<file path="src/rtl/rcon_gen.sv">
// AES round-constant generator: produces Rcon[1..N] by GF(2^8) doubling (forward)
// or halving (reverse), stepped one constant per next pulse.
module rcon_gen #(
   parameter int OUT_W = 32
) (
   input  logic             clk,
   input  logic             rst_n,
   input  logic             start,
   input  logic [1:0]       mode,
   input  logic             dir,
   input  logic             next,
   output logic [OUT_W-1:0] dout,
   output logic             valid,
   output logic [3:0]       idx,
   output logic             last,
   output logic             busy
);

   localparam logic [0:0] IDLE   = 1'b0;
   localparam logic [0:0] ACTIVE = 1'b1;

   logic [0:0]       state_q, state_d;
   logic [7:0]       rc_q, rc_d;
   logic [3:0]       idx_q, idx_d;
   logic             last_q, last_d;
   logic [1:0]       mode_q, mode_d;
   logic             dir_q, dir_d;
   logic             valid_q, valid_d;
   logic [OUT_W-1:0] dout_q, dout_d;

   // Number of round constants consumed by each key size; 11 falls back to AES-128.
   function automatic logic [3:0] seq_len(input logic [1:0] m);
      case (m)
         2'b01:   seq_len = 4'd8;
         2'b10:   seq_len = 4'd7;
         default: seq_len = 4'd10;
      endcase
   endfunction

   function automatic logic [7:0] rc_final(input logic [1:0] m);
      case (m)
         2'b01:   rc_final = 8'h80;
         2'b10:   rc_final = 8'h40;
         default: rc_final = 8'h36;
      endcase
   endfunction

   function automatic logic [7:0] xtime(input logic [7:0] b);
      xtime = {b[6:0], 1'b0} ^ (b[7] ? 8'h1B : 8'h00);
   endfunction

   // Inverse of xtime: undo the reduction before shifting right.
   function automatic logic [7:0] inv_xtime(input logic [7:0] b);
      logic [7:0] t;
      t = b ^ 8'h1B;
      inv_xtime = b[0] ? {1'b1, t[7:1]} : {1'b0, b[7:1]};
   endfunction

   always_comb begin
      state_d = state_q;
      rc_d    = rc_q;
      idx_d   = idx_q;
      mode_d  = mode_q;
      dir_d   = dir_q;
      valid_d = valid_q;
      last_d  = last_q;

      if (start) begin
         state_d = ACTIVE;
         valid_d = 1'b1;
         mode_d  = mode;
         dir_d   = dir;
         if (dir) begin
            rc_d  = rc_final(mode);
            idx_d = seq_len(mode);
         end else begin
            rc_d  = 8'h01;
            idx_d = 4'd1;
         end
         last_d = dir_d ? (idx_d == 4'd1) : (idx_d == seq_len(mode_d));
      end else if (state_q == ACTIVE && next) begin
         if (last_q) begin
            state_d = IDLE;
            valid_d = 1'b0;
            last_d  = 1'b0;
         end else begin
            if (dir_q) begin
               rc_d  = inv_xtime(rc_q);
               idx_d = idx_q - 4'd1;
            end else begin
               rc_d  = xtime(rc_q);
               idx_d = idx_q + 4'd1;
            end
            last_d = dir_q ? (idx_d == 4'd1) : (idx_d == seq_len(mode_q));
         end
      end
   end

   always_comb begin
      dout_d = '0;
      dout_d[OUT_W-1 -: 8] = rc_d;
   end

   always_ff @(posedge clk or negedge rst_n) begin
      if (!rst_n) begin
         state_q <= IDLE;
         rc_q    <= 8'h00;
         idx_q   <= 4'd0;
         last_q  <= 1'b0;
         mode_q  <= 2'b00;
         dir_q   <= 1'b0;
         valid_q <= 1'b0;
         dout_q  <= '0;
      end else begin
         state_q <= state_d;
         rc_q    <= rc_d;
         idx_q   <= idx_d;
         last_q  <= last_d;
         mode_q  <= mode_d;
         dir_q   <= dir_d;
         valid_q <= valid_d;
         dout_q  <= dout_d;
      end
   end

   assign dout  = dout_q;
   assign valid = valid_q;
   assign busy  = valid_q;
   assign idx   = idx_q;
   assign last  = last_q;

endmodule
</file>
<file path="config.mk">
export PLATFORM = asap7
export DESIGN_NAME = rcon_gen
export DESIGN_NICKNAME = d
export VERILOG_FILES = /design/src/rtl/rcon_gen.sv
export SDC_FILE = /design/constraint.sdc
export NUM_CORES = 1
export LEC_CHECK = 0
export BUFFER_PORTS_ARGS = -buffer_cell BUFx2_ASAP7_75t_R
export CORE_MARGIN = 2
export CORE_UTILIZATION = 53
export CORNER = BC
export DETAILED_ROUTE_END_ITERATION = 7
export PLACE_DENSITY = 0.9
export SYNTH_ARGS = -nofsm -noshare
export SYNTH_HDL_FRONTEND = slang
export SYNTH_SLANG_ARGS = --single-unit
</file>
<file path="constraint.sdc">
# times in ps, capacitances in fF
create_clock -name clk -period 220 [get_ports clk]
set_input_delay 33 -clock clk [delete_from_list [all_inputs] [get_ports clk]]
set_output_delay 33 -clock clk [all_outputs]
set_load 0.5 [all_outputs]
</file>
## Word-level counts from Yosys, hierarchy flattened

Cells that the tools add are included.

| cells by class | value |
|---|---|
| reduce and logical (&&, ||, !) cells | 5 |
| shift operators | 0 |
| add/subtract/negate cells | 2 |
| equal/unequal tests | 9 |
| multiplexer cells | 31 |
| divide/modulo/power cells | 0 |
| $lt $le $gt $ge | 0 |
| bitwise operators | 2 |
| multipliers | 0 |

Operators by type and width:

| operator | number |
|---|---|
| $mux W4 | 13 |
| $mux W8 | 6 |
| $pmux W4 S2 | 2 |
| $pmux W8 S2 | 1 |
| $eq A4 B1 Y1 const B | 2 |
| $eq A4 B4 Y1 | 2 |
| $mux W1 | 8 |
| $xor A8 B5 Y8 | 1 |
| $mux W5 | 1 |
| $add A4 B1 Y4 const B | 1 |
| $eq A2 B1 Y1 const B | 2 |
| $eq A2 B2 Y1 const B | 2 |
| $not A4 Y4 | 1 |
| $reduce_and A2 Y1 | 2 |
| $reduce_bool A2 Y1 | 2 |
| $sub A4 B1 Y4 const B | 1 |
| $ne A2 B2 Y1 const B | 1 |
| $logic_and A1 B1 Y1 | 1 |

| storage, ports and cells | value |
|---|---|
| word-level logic and storage cells | 55 |
| output and inout bits | 39 |
| register bits after elaboration | 17 |
| RAM bits | 0 |
| memories kept | 0 |
| input bits | 7 |
| memory bits (read-only) | 0 |
| bits in latches | 0 |

## Longest topological paths before layout

Gate-level depths: netlist of run 1.

| logic depth | value |
|---|---|
| depth after elaboration | 10 |
| mapped depth | 8 |

## Least setup slack after synthesis of run 1

Ideal clock, no wire load.

| timing | value |
|---|---|
| path kind | register to register |
| start | register idx_q[0] (netlist: idx[0]) |
| end | register last_q (netlist: last) |
| data required time | 205.4 ps |
| period minus slack after synthesis | 209.7 ps |
| data arrival time | 195.1 ps |
| path slack | 10.3 ps |
| buffers on the path | 0 |
| stages on the path, launching flop included | 6 |
| library setup time | 14.6 ps |
| cells stage by stage | DFFASRHQNx1 -> FAx1 -> OAI21x1 -> AND4x1 -> AND3x1 -> OA21x2 |

| on the way | value |
|---|---|
| cells in the longest elaborated chain, start to end | 10 |
| elaborated cells between the ends (all ways) | 12 |
| classes of those cells | add/sub: 2; eq/ne: 2; mux: 8 |

RTL lines:

| element | RTL line | text |
|---|---|---|
| from (decl) | 24 | `logic [3:0] idx_q, idx_d;` |
| from (signal assigned) | 117 | `idx_q <= idx_d;` |
| $add A4 B1 Y4 / $sub A4 B1 Y4 (equally long branches) | 92, 89 |  |
| $mux W4 * | 87 | `if (dir_q) begin` |
| $mux W4 * | 82 | `if (last_q) begin` |
| $mux W4 * | 81 | `end else if (state_q == ACTIVE && next) begin` |
| $mux W4 * | 68 | `if (start) begin` |
| $eq A4 B4 Y1 / $eq A4 B1 Y1 (equally long branches) | 94 | `last_d = dir_q ? (idx_d == 4'd1) : (idx_d == seq_len(mode_q));` |
| $mux W1 * | 94 |  |
| $mux W1 * | 82 |  |
| $mux W1 * | 81 |  |
| $mux W1 * | 68 |  |
| to (signal assigned) | 118 | `last_q <= last_d;` |
| to (decl) | 25 | `logic last_q, last_d;` |

Every way passes the cells marked *; elsewhere a longest branch is shown, timed or not. The select of a mux whose other input is x is not followed.
A chain may end at the register's enable or synchronous reset.

## Final worst setup path of run 1

| timing | value |
|---|---|
| start | register idx_q[1] (netlist: idx[1]) |
| end | register last_q (netlist: last) |

Same word-level chain as after synthesis.

==> impl_results.md, run 1 <==
* Fillers at 218
* Root Driver: BUFx2
* Final Hold Fails at 0
* CTS H-Tree Depth at 1
* Yosys reg bits at 17
* Chip width at 10.1 microns
* Hold WC Path Type: primary input to asynchronous set/reset pin
* Leading area contributor after synthesis: DFFASRHQNx1
* Number of buffers created by CTS at 3
* Cell count after synthesis at 162
* Final setup viols at 0
* Die H at 10.1 microns
* Clk slew on worst S/H paths at 22 ps
* Top cells by area, synth: DFFASRHQNx1 (32%), BUFx2 (10%), AO21x1 (8.8%), XNOR2x2 (7.3%), AND2x2 (4.4%)
* DR WL M3 at 197 microns
* Detailed Route Iter0 Violations at 76
* Vias in the first global route at 1,324
* Yosys warns at 1
* Pre-CTS WS at 15.2 ps
* Final WS setup at 9.47 ps
* Commonest non-fill, non-tap cell in the layout: BUFx2
* Antenna diodes at 0
* Fmax at 4750 MHz
* Vias per cell at 5.87
* Grt total ovfl at 0
* Initial Utilization at 0.554
* Syn avg cell area at 0.123 sq um
* Required time of the critical path at 241 ps
* P_leak at 11.3 nW
* Tmin final at 211 ps
* Tot GR Track Use at 0.0513
* CP max FO at 6
* Final Cycle Share at 0.957
* First-pass DRT Iterations at 2
* Final Util at 0.630
* Gpl congestion at 0.481
* Pin count of the biggest net entering global routing at 19
* Unrepaired setup endpoints after global routing: no
* Clock Skews at 2.25 ps
* Worst Tran Pin Value at 76.2 ps
* Fin nets at 210
* CTS sink count at 17
* CP Class: flop to flop
* Site Rows at 22
* Layout cell share with drive strength beyond 1 at 0.343
* Core area at 35.9 sq um
* CTS resizes at 0
* Post-synth top area share at 0.324
* Routed wire length at 418 microns
* M2 Wirelength at 141 microns
* Register Area at 6.44 sq um
* Hold-fix buffers, CTS at 0
* Register area share after synthesis at 0.324
* Routed Antenna Nets at 0
* Residual DRC at 0
* Worst-Skew Late Latency at 33 ps
* TNS Setup at 0 ps
* Global-route wire length before repair at 657 microns
* Dpl hpwl at 343 microns
* CTS tree: built
* Synth-to-Final Area Change at 13.8%
* IR drop worst, VDD at 0.00525 V
* Endpoint class of the critical path: flop
* DR vias at 1,439
* Distinct cell type count after synthesis at 31
* Pwr Total at 0.412 mW
* PwrDens at 18,200 mW/mm^2
* Footprint of the multi-input gates at 9.68 sq um
* IO Port Bufs at 21
* Slew Viols, Final at 0
* Post-CTS setup buffers at 0
* IO Count at 46
* Outcome: completed
* Post-synthesis cell area at 19.9 sq um
* Routed wl M4 at 55 microns
* Highest-count cells in the layout ignoring fill and taps: BUFx2 (25), TIELOx1 (24), AO21x1 (20)
* Die area at 103 sq um
* Max-slew headroom at 0.762
* Average wire per standard cell at 1.71 microns
* Max clock buf depth at 2
* Worst Setup Start Kind: flop
* Arr. time, crit path at 232 ps
* Max-Cap Viols at 0
state kept, by name, summed over array words and instances, names as in the netlist:
signal	cells
dout	8
idx	4
mode_q	2
busy	1
dir_q	1
last	1
logic make-up after synthesis:
logic type	share of synthesized area
compound gates	0.229
xor+xnor	0.0982
fa+ha+maj	0.0103
buf+inv	0.185
flops	0.324
other cells	0.00440
simple gates	0.149
worst max-delay path: stages (launching register included):
cell and delay (ps):
DFFASRHQNx1 52, FAx1 64, BUFx3 20, OAI21x1 5, AND4x1 22, AND3x1 18, OA21x2 15
through the flow:
step                      hold slack, ps  std cells  cell area (sq um)
final                               2.84        245               22.6
after global routing                3.27        245               22.6
after CTS                           3.04        245               22.6
after detailed placement            40.3        241               22.4
after global placement              39.9        241               22.4
after floorplan                     16.1        201               21.6
layer usage:
layer | vias up | global-route usage | share of wire
M3 | 118 | 0.100 | 0.47
M4 | 28 | 0.0258 | 0.13
M7 | - | 0 | 0
M1 | 535 | - | -
M5 | 0 | 0.0245 | 0.060
M6 | 0 | 0 | 0
M2 | 758 | 0.101 | 0.34
worst paths after layout:
check,startpoint,endpoint,slack (ps),cells after the start
max,idx[1]$_DFFE_PN0P_,last$_DFFE_PN0P_,9,6
min,rst_n,last$_DFFE_PN0P_,3,1
max reg2reg,idx[1]$_DFFE_PN0P_,last$_DFFE_PN0P_,9,6
min reg2reg,mode_q[1]$_DFFE_PN0P_,mode_q[1]$_DFFE_PN0P_,53,2
max in group asynchronous,rst_n,dout[30]$_DFFE_PN0P_,204,1
min in group clk,next,busy$_DFFE_PN0P_,16,3
layout make-up:
type	count	area share
multi-input cells	90	0.428
flip-flops and latches	17	0.285
repair buffers	27	0.0908
tie cells	41	0.0792
well taps	44	0.0567
inverters	22	0.0483
clock buffers	4	0.0129
power by group:
part	internal [mW]	switching [mW]	leakage, nW
Combinational	0.120	0.0902	9.15
Sequential	0.114	0.0249	1.94
Clock	0.0243	0.0384	0.174
Yosys cell counts:
library cell / count
OR3x1: 2
AND2x2: 10
NOR2x1: 4
AND4x1: 4
DFFASRHQNx1: 17
INVx2: 3
TIELOx1: 1
XOR2x2: 1
OAI21x1: 5
XNOR2x1: 2
AOI21x1: 3
FAx1: 1
OR5x1: 1
INVx5: 1
OA211x2: 2
AO21x1: 20
AND3x1: 4
OA21x2: 7
AO32x1: 2
OR2x2: 2
BUFx2: 28
OA22x2: 1
INVx3: 1
BUFx12f: 1
BUFx6f: 2
TIEHIx1: 1
NAND2x1: 6
AO221x1: 3
XNOR2x2: 9
AO21x2: 1
INVx1: 17
Power figures use the tool's default switching activity.
==> run 2, diff against run 1 <==
==> constraint.sdc (replaced) <==
# times in ps, capacitances in fF
create_clock -name clk -period 210 [get_ports clk]
set_input_delay 31.5 -clock clk [delete_from_list [all_inputs] [get_ports clk]]
set_output_delay 31.5 -clock clk [all_outputs]
set_load 5 [all_outputs]
==> impl_results.md, run 2 (synthesized netlist as in run 1, its figures left out) <==
* Grt total ovfl at 0 (unchanged)
* Tot GR Track Use at 0.0479 (was 0.0513)
* Site Rows at 22 (unchanged)
* Vias per cell at 5.83 (was 5.87)
* Routed wire length at 402 microns (was 418 microns)
* Final setup viols at 0 (unchanged)
* Routed Antenna Nets at 0 (unchanged)
* Fin nets at 212 (was 210)
* CP max FO at 18 (was 6)
* Worst-Skew Late Latency at 32 ps (was 33 ps)
* Tmin final at 205 ps (was 211 ps)
* Average wire per standard cell at 1.63 microns (was 1.71 microns)
* Slew Viols, Final at 0 (unchanged)
* Chip width at 10.1 microns (unchanged)
* DR vias at 1,440 (was 1,439)
* CTS H-Tree Depth at 1 (unchanged)
* Required time of the critical path at 230 ps (was 241 ps)
* Max-Cap Viols at 0 (unchanged)
* Layout cell share with drive strength beyond 1 at 0.350 (was 0.343)
* Antenna diodes at 0 (unchanged)
* Core area at 35.9 sq um (unchanged)
* Root Driver: BUFx2 (unchanged)
* Detailed Route Iter0 Violations at 25 (was 76)
* Unrepaired setup endpoints after global routing: no (unchanged)
* Clock Skews at 2.18 ps (was 2.25 ps)
* Max-slew headroom at 0.810 (was 0.762)
* Max clock buf depth at 2 (unchanged)
* Endpoint class of the critical path: flop (unchanged)
* IO Port Bufs at 21 (unchanged)
* IO Count at 46 (unchanged)
* CTS sink count at 17 (unchanged)
* Synth-to-Final Area Change at 14.7% (was 13.8%)
* Worst Setup Start Kind: flop (unchanged)
* CTS tree: built (unchanged)
* Pin count of the biggest net entering global routing at 19 (unchanged)
* CP Class: flop to flop (unchanged)
* Final Cycle Share at 0.975 (was 0.957)
* Die H at 10.1 microns (unchanged)
* IR drop worst, VDD at 0.00495 V (was 0.00525 V)
* Cells along the critical path: BUFx3, INVx5, AND3x1, AO21x1, XNOR2x1, AO221x1, OA21x2 (was FAx1, BUFx3, OAI21x1, AND4x1, AND3x1, OA21x2)
* TNS Setup at 0 ps (unchanged)
* Dpl hpwl at 336 microns (was 343 microns)
* First-pass DRT Iterations at 2 (unchanged)
* Highest-count cells in the layout ignoring fill and taps: BUFx2 (25), TIELOx1 (24), AO21x1 (20) (unchanged)
* Worst Tran Pin Value at 60.7 ps (was 76.2 ps)
* Pre-CTS WS at 5.23 ps (was 15.2 ps)
* Hold-fix buffers, CTS at 0 (unchanged)
* Commonest non-fill, non-tap cell in the layout: BUFx2 (unchanged)
* Register Area at 6.44 sq um (unchanged)
* PwrDens at 20,900 mW/mm^2 (was 18,200 mW/mm^2)
* Initial Utilization at 0.554 (unchanged)
* Number of buffers created by CTS at 3 (unchanged)
* Footprint of the multi-input gates at 9.68 sq um (unchanged)
* Fillers at 202 (was 218)
* Residual DRC at 0 (unchanged)
* Global-route wire length before repair at 624 microns (was 657 microns)
* Gpl congestion at 0.479 (was 0.481)
* Arr. time, crit path at 225 ps (was 232 ps)
* Largest register FFs at 8 (unchanged)
* Die area at 103 sq um (unchanged)
* Final WS setup at 5.24 ps (was 9.47 ps)
* Final Hold Fails at 0 (unchanged)
* Vias in the first global route at 1,288 (was 1,324)
* CP max stage cell: DFFASRHQNx1 (was FAx1)
* P_leak at 11.4 nW (was 11.3 nW)
* Clk slew on worst S/H paths at 21 ps (was 22 ps)
* Hold WC Path Type: primary input to asynchronous set/reset pin (unchanged)
* Fmax at 4880 MHz (was 4750 MHz)
* Critical Path Max Stage Delay at 49 ps (was 64 ps)
* Outcome: completed (unchanged)
-- run 2: cell types whose count changed in the layout (fill, tap and decap cells not counted) --
cell   delta
BUFx3     +2
-- run 2: repair_timing --
action                     CTS  global route
gates resized for setup      0             0
setup endpoints to repair    0             1
setup buffers                0             1
-- run 2: final cells by class --
| class | count | share of cell area |
|---|---|---|
| multi-input cells | 90 | 0.424 |
| flip-flops and latches | 17 | 0.282 |
| repair buffers | 29 | 0.0978 |
| tie cells | 41 | 0.0786 |
| well taps | 44 | 0.0562 |
| inverters | 22 | 0.0479 |
| clock buffers | 4 | 0.0128 |
-- run 2: per-stage QoR --
stage / cell area [sq um] / utilization / cells / hold slack (ps) / power, mW
finish: 22.8 / 0.635 / 247 / 2.23 / 0.477
CTS: 22.7 / 0.633 / 246 / 2.98 / 0.474
global route: 22.8 / 0.635 / 247 / 1.71 / 0.492
detailed placement: 22.4 / 0.625 / 242 / 38.4 / 0.414
floorplan: 21.6 / - / 201 / 14.6 / 0.381
global placement: 22.4 / 0.625 / 242 / 38.9 / 0.412
-- run 2: final timing paths --
kind	start	endpoint	slack (ps)	depth (start not counted)
hold / removal	rst_n	idx[3]$_DFFE_PN0P_	2	1
setup reg to reg	dir_q$_DFFE_PN0P_	last$_DFFE_PN0P_	5	7
max in group asynchronous	rst_n	dout[26]$_DFFE_PN0P_	195	1
hold reg to reg	busy$_DFFE_PN0P_	busy$_DFFE_PN0P_	53	2
min in group clk	next	busy$_DFFE_PN0P_	16	3
setup / recovery	dir_q$_DFFE_PN0P_	last$_DFFE_PN0P_	5	7
-- run 2: metal layers --
layer	vias up	track usage	wire (microns)
M7	-	0	0
M6	0	0	0
M5	0	0.0203	23
M4	28	0.0225	48
M3	102	0.0982	193
M2	771	0.0924	137
M1	539	-	-
-- run 2: power breakdown --
group	switching [mW]	leakage [nW]	internal [mW]
Clock	0.0371	0.174	0.0255
Sequential	0.0246	1.94	0.120
Combinational	0.139	9.32	0.130
-- run 2: worst max-delay path: cells and delay by family (launching register included) --
family	cells	cell delay (ps)
buf+inv	2	41
flops	1	49
simple gates	1	22
xor+xnor	1	17
compound gates	3	59
==> run 3, diff against run 2 <==
--- a/config.mk
+++ b/config.mk
@@ -6,11 +6,12 @@
 export NUM_CORES = 1
 export LEC_CHECK = 0
 export BUFFER_PORTS_ARGS = -buffer_cell BUFx2_ASAP7_75t_R
+export CORE_ASPECT_RATIO = 1.75
 export CORE_MARGIN = 2
-export CORE_UTILIZATION = 53
+export CORE_UTILIZATION = 55
 export CORNER = BC
 export DETAILED_ROUTE_END_ITERATION = 7
-export PLACE_DENSITY = 0.9
+export PLACE_DENSITY = 0.92
 export SYNTH_ARGS = -nofsm -noshare
 export SYNTH_HDL_FRONTEND = slang
 export SYNTH_SLANG_ARGS = --single-unit
==> constraint.sdc (replaced) <==
# times in ps, capacitances in fF
create_clock -name clk -period 265 [get_ports clk]
set_input_delay 39.75 -clock clk [delete_from_list [all_inputs] [get_ports clk]]
set_output_delay 39.75 -clock clk [all_outputs]
set_load 5 [all_outputs]
==> impl_results.md, run 3 (synthesized netlist as in run 1, its figures left out) <==
* Highest-count cells in the layout ignoring fill and taps: BUFx2 (25), TIELOx1 (24), AO21x1 (20) (unchanged)
* Slew Viols, Final at 0 (unchanged)
* Max-slew headroom at 0.767 (was 0.810)
* Fin nets at 206 (was 212)
* Reg2reg path depth at 5 (was 7)
* Arr. time, crit path at 237 ps (was 225 ps)
* Global-route wire length before repair at 620 microns (was 624 microns)
* CP Class: flop to flop (unchanged)
* Site Rows at 28 (was 22)
* Clock Skews at 2.22 ps (was 2.18 ps)
* Register Area at 6.44 sq um (unchanged)
* Commonest non-fill, non-tap cell in the layout: BUFx2 (unchanged)
* Footprint of the multi-input gates at 9.68 sq um (unchanged)
* Gpl congestion at 0.517 (was 0.479)
* Antenna diodes at 0 (unchanged)
* Unrepaired setup endpoints after global routing: no (unchanged)
* CTS sink count at 17 (unchanged)
* Die H at 12.0 microns (was 10.1 microns)
* Detailed Route Iter0 Violations at 30 (was 25)
* Chip width at 8.55 microns (was 10.1 microns)
* Routed wire length at 406 microns (was 402 microns)
* Worst Setup Start Kind: flop (unchanged)
* FF-to-FF End: last$_DFFE_PN0P_ (unchanged)
* Tmin final at 217 ps (was 205 ps)
* Final Hold Fails at 0 (unchanged)
* IO Port Bufs at 21 (unchanged)
* Hold WC Path Type: primary input to asynchronous set/reset pin (unchanged)
* CP max FO at 6 (was 18)
* Pin count of the biggest net entering global routing at 19 (unchanged)
* Outcome: completed (unchanged)
* Largest register FFs at 8 (unchanged)
* Average wire per standard cell at 1.60 microns (was 1.63 microns)
* Grt total ovfl at 0 (unchanged)
* Max clock buf depth at 2 (unchanged)
* PwrDens at 16,200 mW/mm^2 (was 20,900 mW/mm^2)
* R2R Setup Slk at 48 ps (was 5 ps)
* Final Cycle Share at 0.820 (was 0.975)
* M2 Wirelength at 120 microns (was 137 microns)
* CTS tree: built (unchanged)
* DR WL M3 at 212 microns (was 193 microns)
* Tot GR Track Use at 0.0478 (was 0.0479)
* Required time of the critical path at 285 ps (was 230 ps)
* Number of buffers created by CTS at 3 (unchanged)
* Vias in the first global route at 1,336 (was 1,288)
* Die area at 102 sq um (was 103 sq um)
* Routed Antenna Nets at 0 (unchanged)
* CTS resizes at 0 (unchanged)
* Dpl hpwl at 336 microns (about the same)
* Initial Utilization at 0.587 (was 0.554)
* Max-Cap Viols at 0 (unchanged)
* Worst-Skew Late Latency at 33 ps (was 32 ps)
* Final setup viols at 0 (unchanged)
* Post-CTS setup buffers at 0 (unchanged)
* Fillers at 187 (was 202)
* First-pass DRT Iterations at 2 (unchanged)
* Cell Area, Placed at 22.4 sq um (about the same)
* P_leak at 11.0 nW (was 11.4 nW)
* CTS H-Tree Depth at 1 (unchanged)
* Endpoint class of the critical path: flop (unchanged)
* Worst Tran Pin Value at 74.5 ps (was 60.7 ps)
* Residual DRC at 0 (unchanged)
* IO Count at 46 (unchanged)
* Fmax at 4600 MHz (was 4880 MHz)
* Design Area, Final at 22.6 sq um (was 22.8 sq um)
* Routed wl M4 at 46 microns (was 48 microns)
* Clk slew on worst S/H paths at 21 ps (about the same)
* R2r startpoint: idx[1]$_DFFE_PN0P_ (was dir_q$_DFFE_PN0P_)
* Root Driver: BUFx2 (unchanged)
* Layout cell share with drive strength beyond 1 at 0.330 (was 0.350)
* TNS Setup at 0 ps (unchanged)
* Vias per cell at 5.48 (was 5.83)
* Synth-to-Final Area Change at 13.8% (was 14.7%)
* Core area at 33.9 sq um (was 35.9 sq um)
* Hold-fix buffers, CTS at 0 (unchanged)
* IR drop worst, VDD at 0.00472 V (was 0.00495 V)
* Highest routed metal layer: M5 (unchanged)
* DR vias at 1,386 (was 1,440)
==> run 3: cell types whose count changed in the layout (fill, tap and decap cells not counted) <==
cell and delta:
BUFx3 -6
==> run 3: power breakdown <==
part           switching [mW]  internal, mW  total (mW)
combinational           0.106        0.0944       0.200
sequential             0.0219        0.0950       0.117
clock                  0.0299        0.0202      0.0501
==> run 3: metal layers <==
metal	GRT usage	up-vias
M4	0.0204	27
M2	0.0844	732
M1	-	528
M7	0	-
M5	0.0174	0
M3	0.108	99
M6	0	0
==> run 3: layout make-up <==
cell class                 count  area share
timing repair buffer          23      0.0753
tap                           56      0.0721
multi-input combinational     90       0.428
sequential                    17       0.285
inverter                      22      0.0483
clock buffer                   4      0.0129
tie                           41      0.0792
==> run 3: critical path, stage by stage, from the launching register on <==
cell	delay, ps
DFFASRHQNx1	58
FAx1	78
OAI21x1	12
AND4x1	23
AND3x1	18
OA21x2	15
==> run 3: how the worst max path moves through the flow <==
| stage | startpoint | end | depth (start not counted) |
|---|---|---|---|
| after CTS | idx[1]$_DFFE_PN0P_ | last$_DFFE_PN0P_ | 5 |
| after floorplan | idx[0]$_DFFE_PN0P_ | last$_DFFE_PN0P_ | 5 |
| after detailed placement | idx[1]$_DFFE_PN0P_ | last$_DFFE_PN0P_ | 5 |
| after global placement | idx[1]$_DFFE_PN0P_ | last$_DFFE_PN0P_ | 5 |
| after global routing | idx[1]$_DFFE_PN0P_ | last$_DFFE_PN0P_ | 5 |
| final | idx[1]$_DFFE_PN0P_ | last$_DFFE_PN0P_ | 5 |
==> run 3: per-stage QoR <==
step	setup WS [ps]	utilization	hold WS, ps	total power, mW	std cells
floorplan	55.3	-	22.8	0.302	201
global placement	56.5	0.660	47.3	0.318	249
detailed placement	53.3	0.660	47.0	0.319	249
CTS	50.2	0.668	10.7	0.368	253
global route	44.5	0.668	8.48	0.380	253
finish	47.7	0.668	10.2	0.367	253
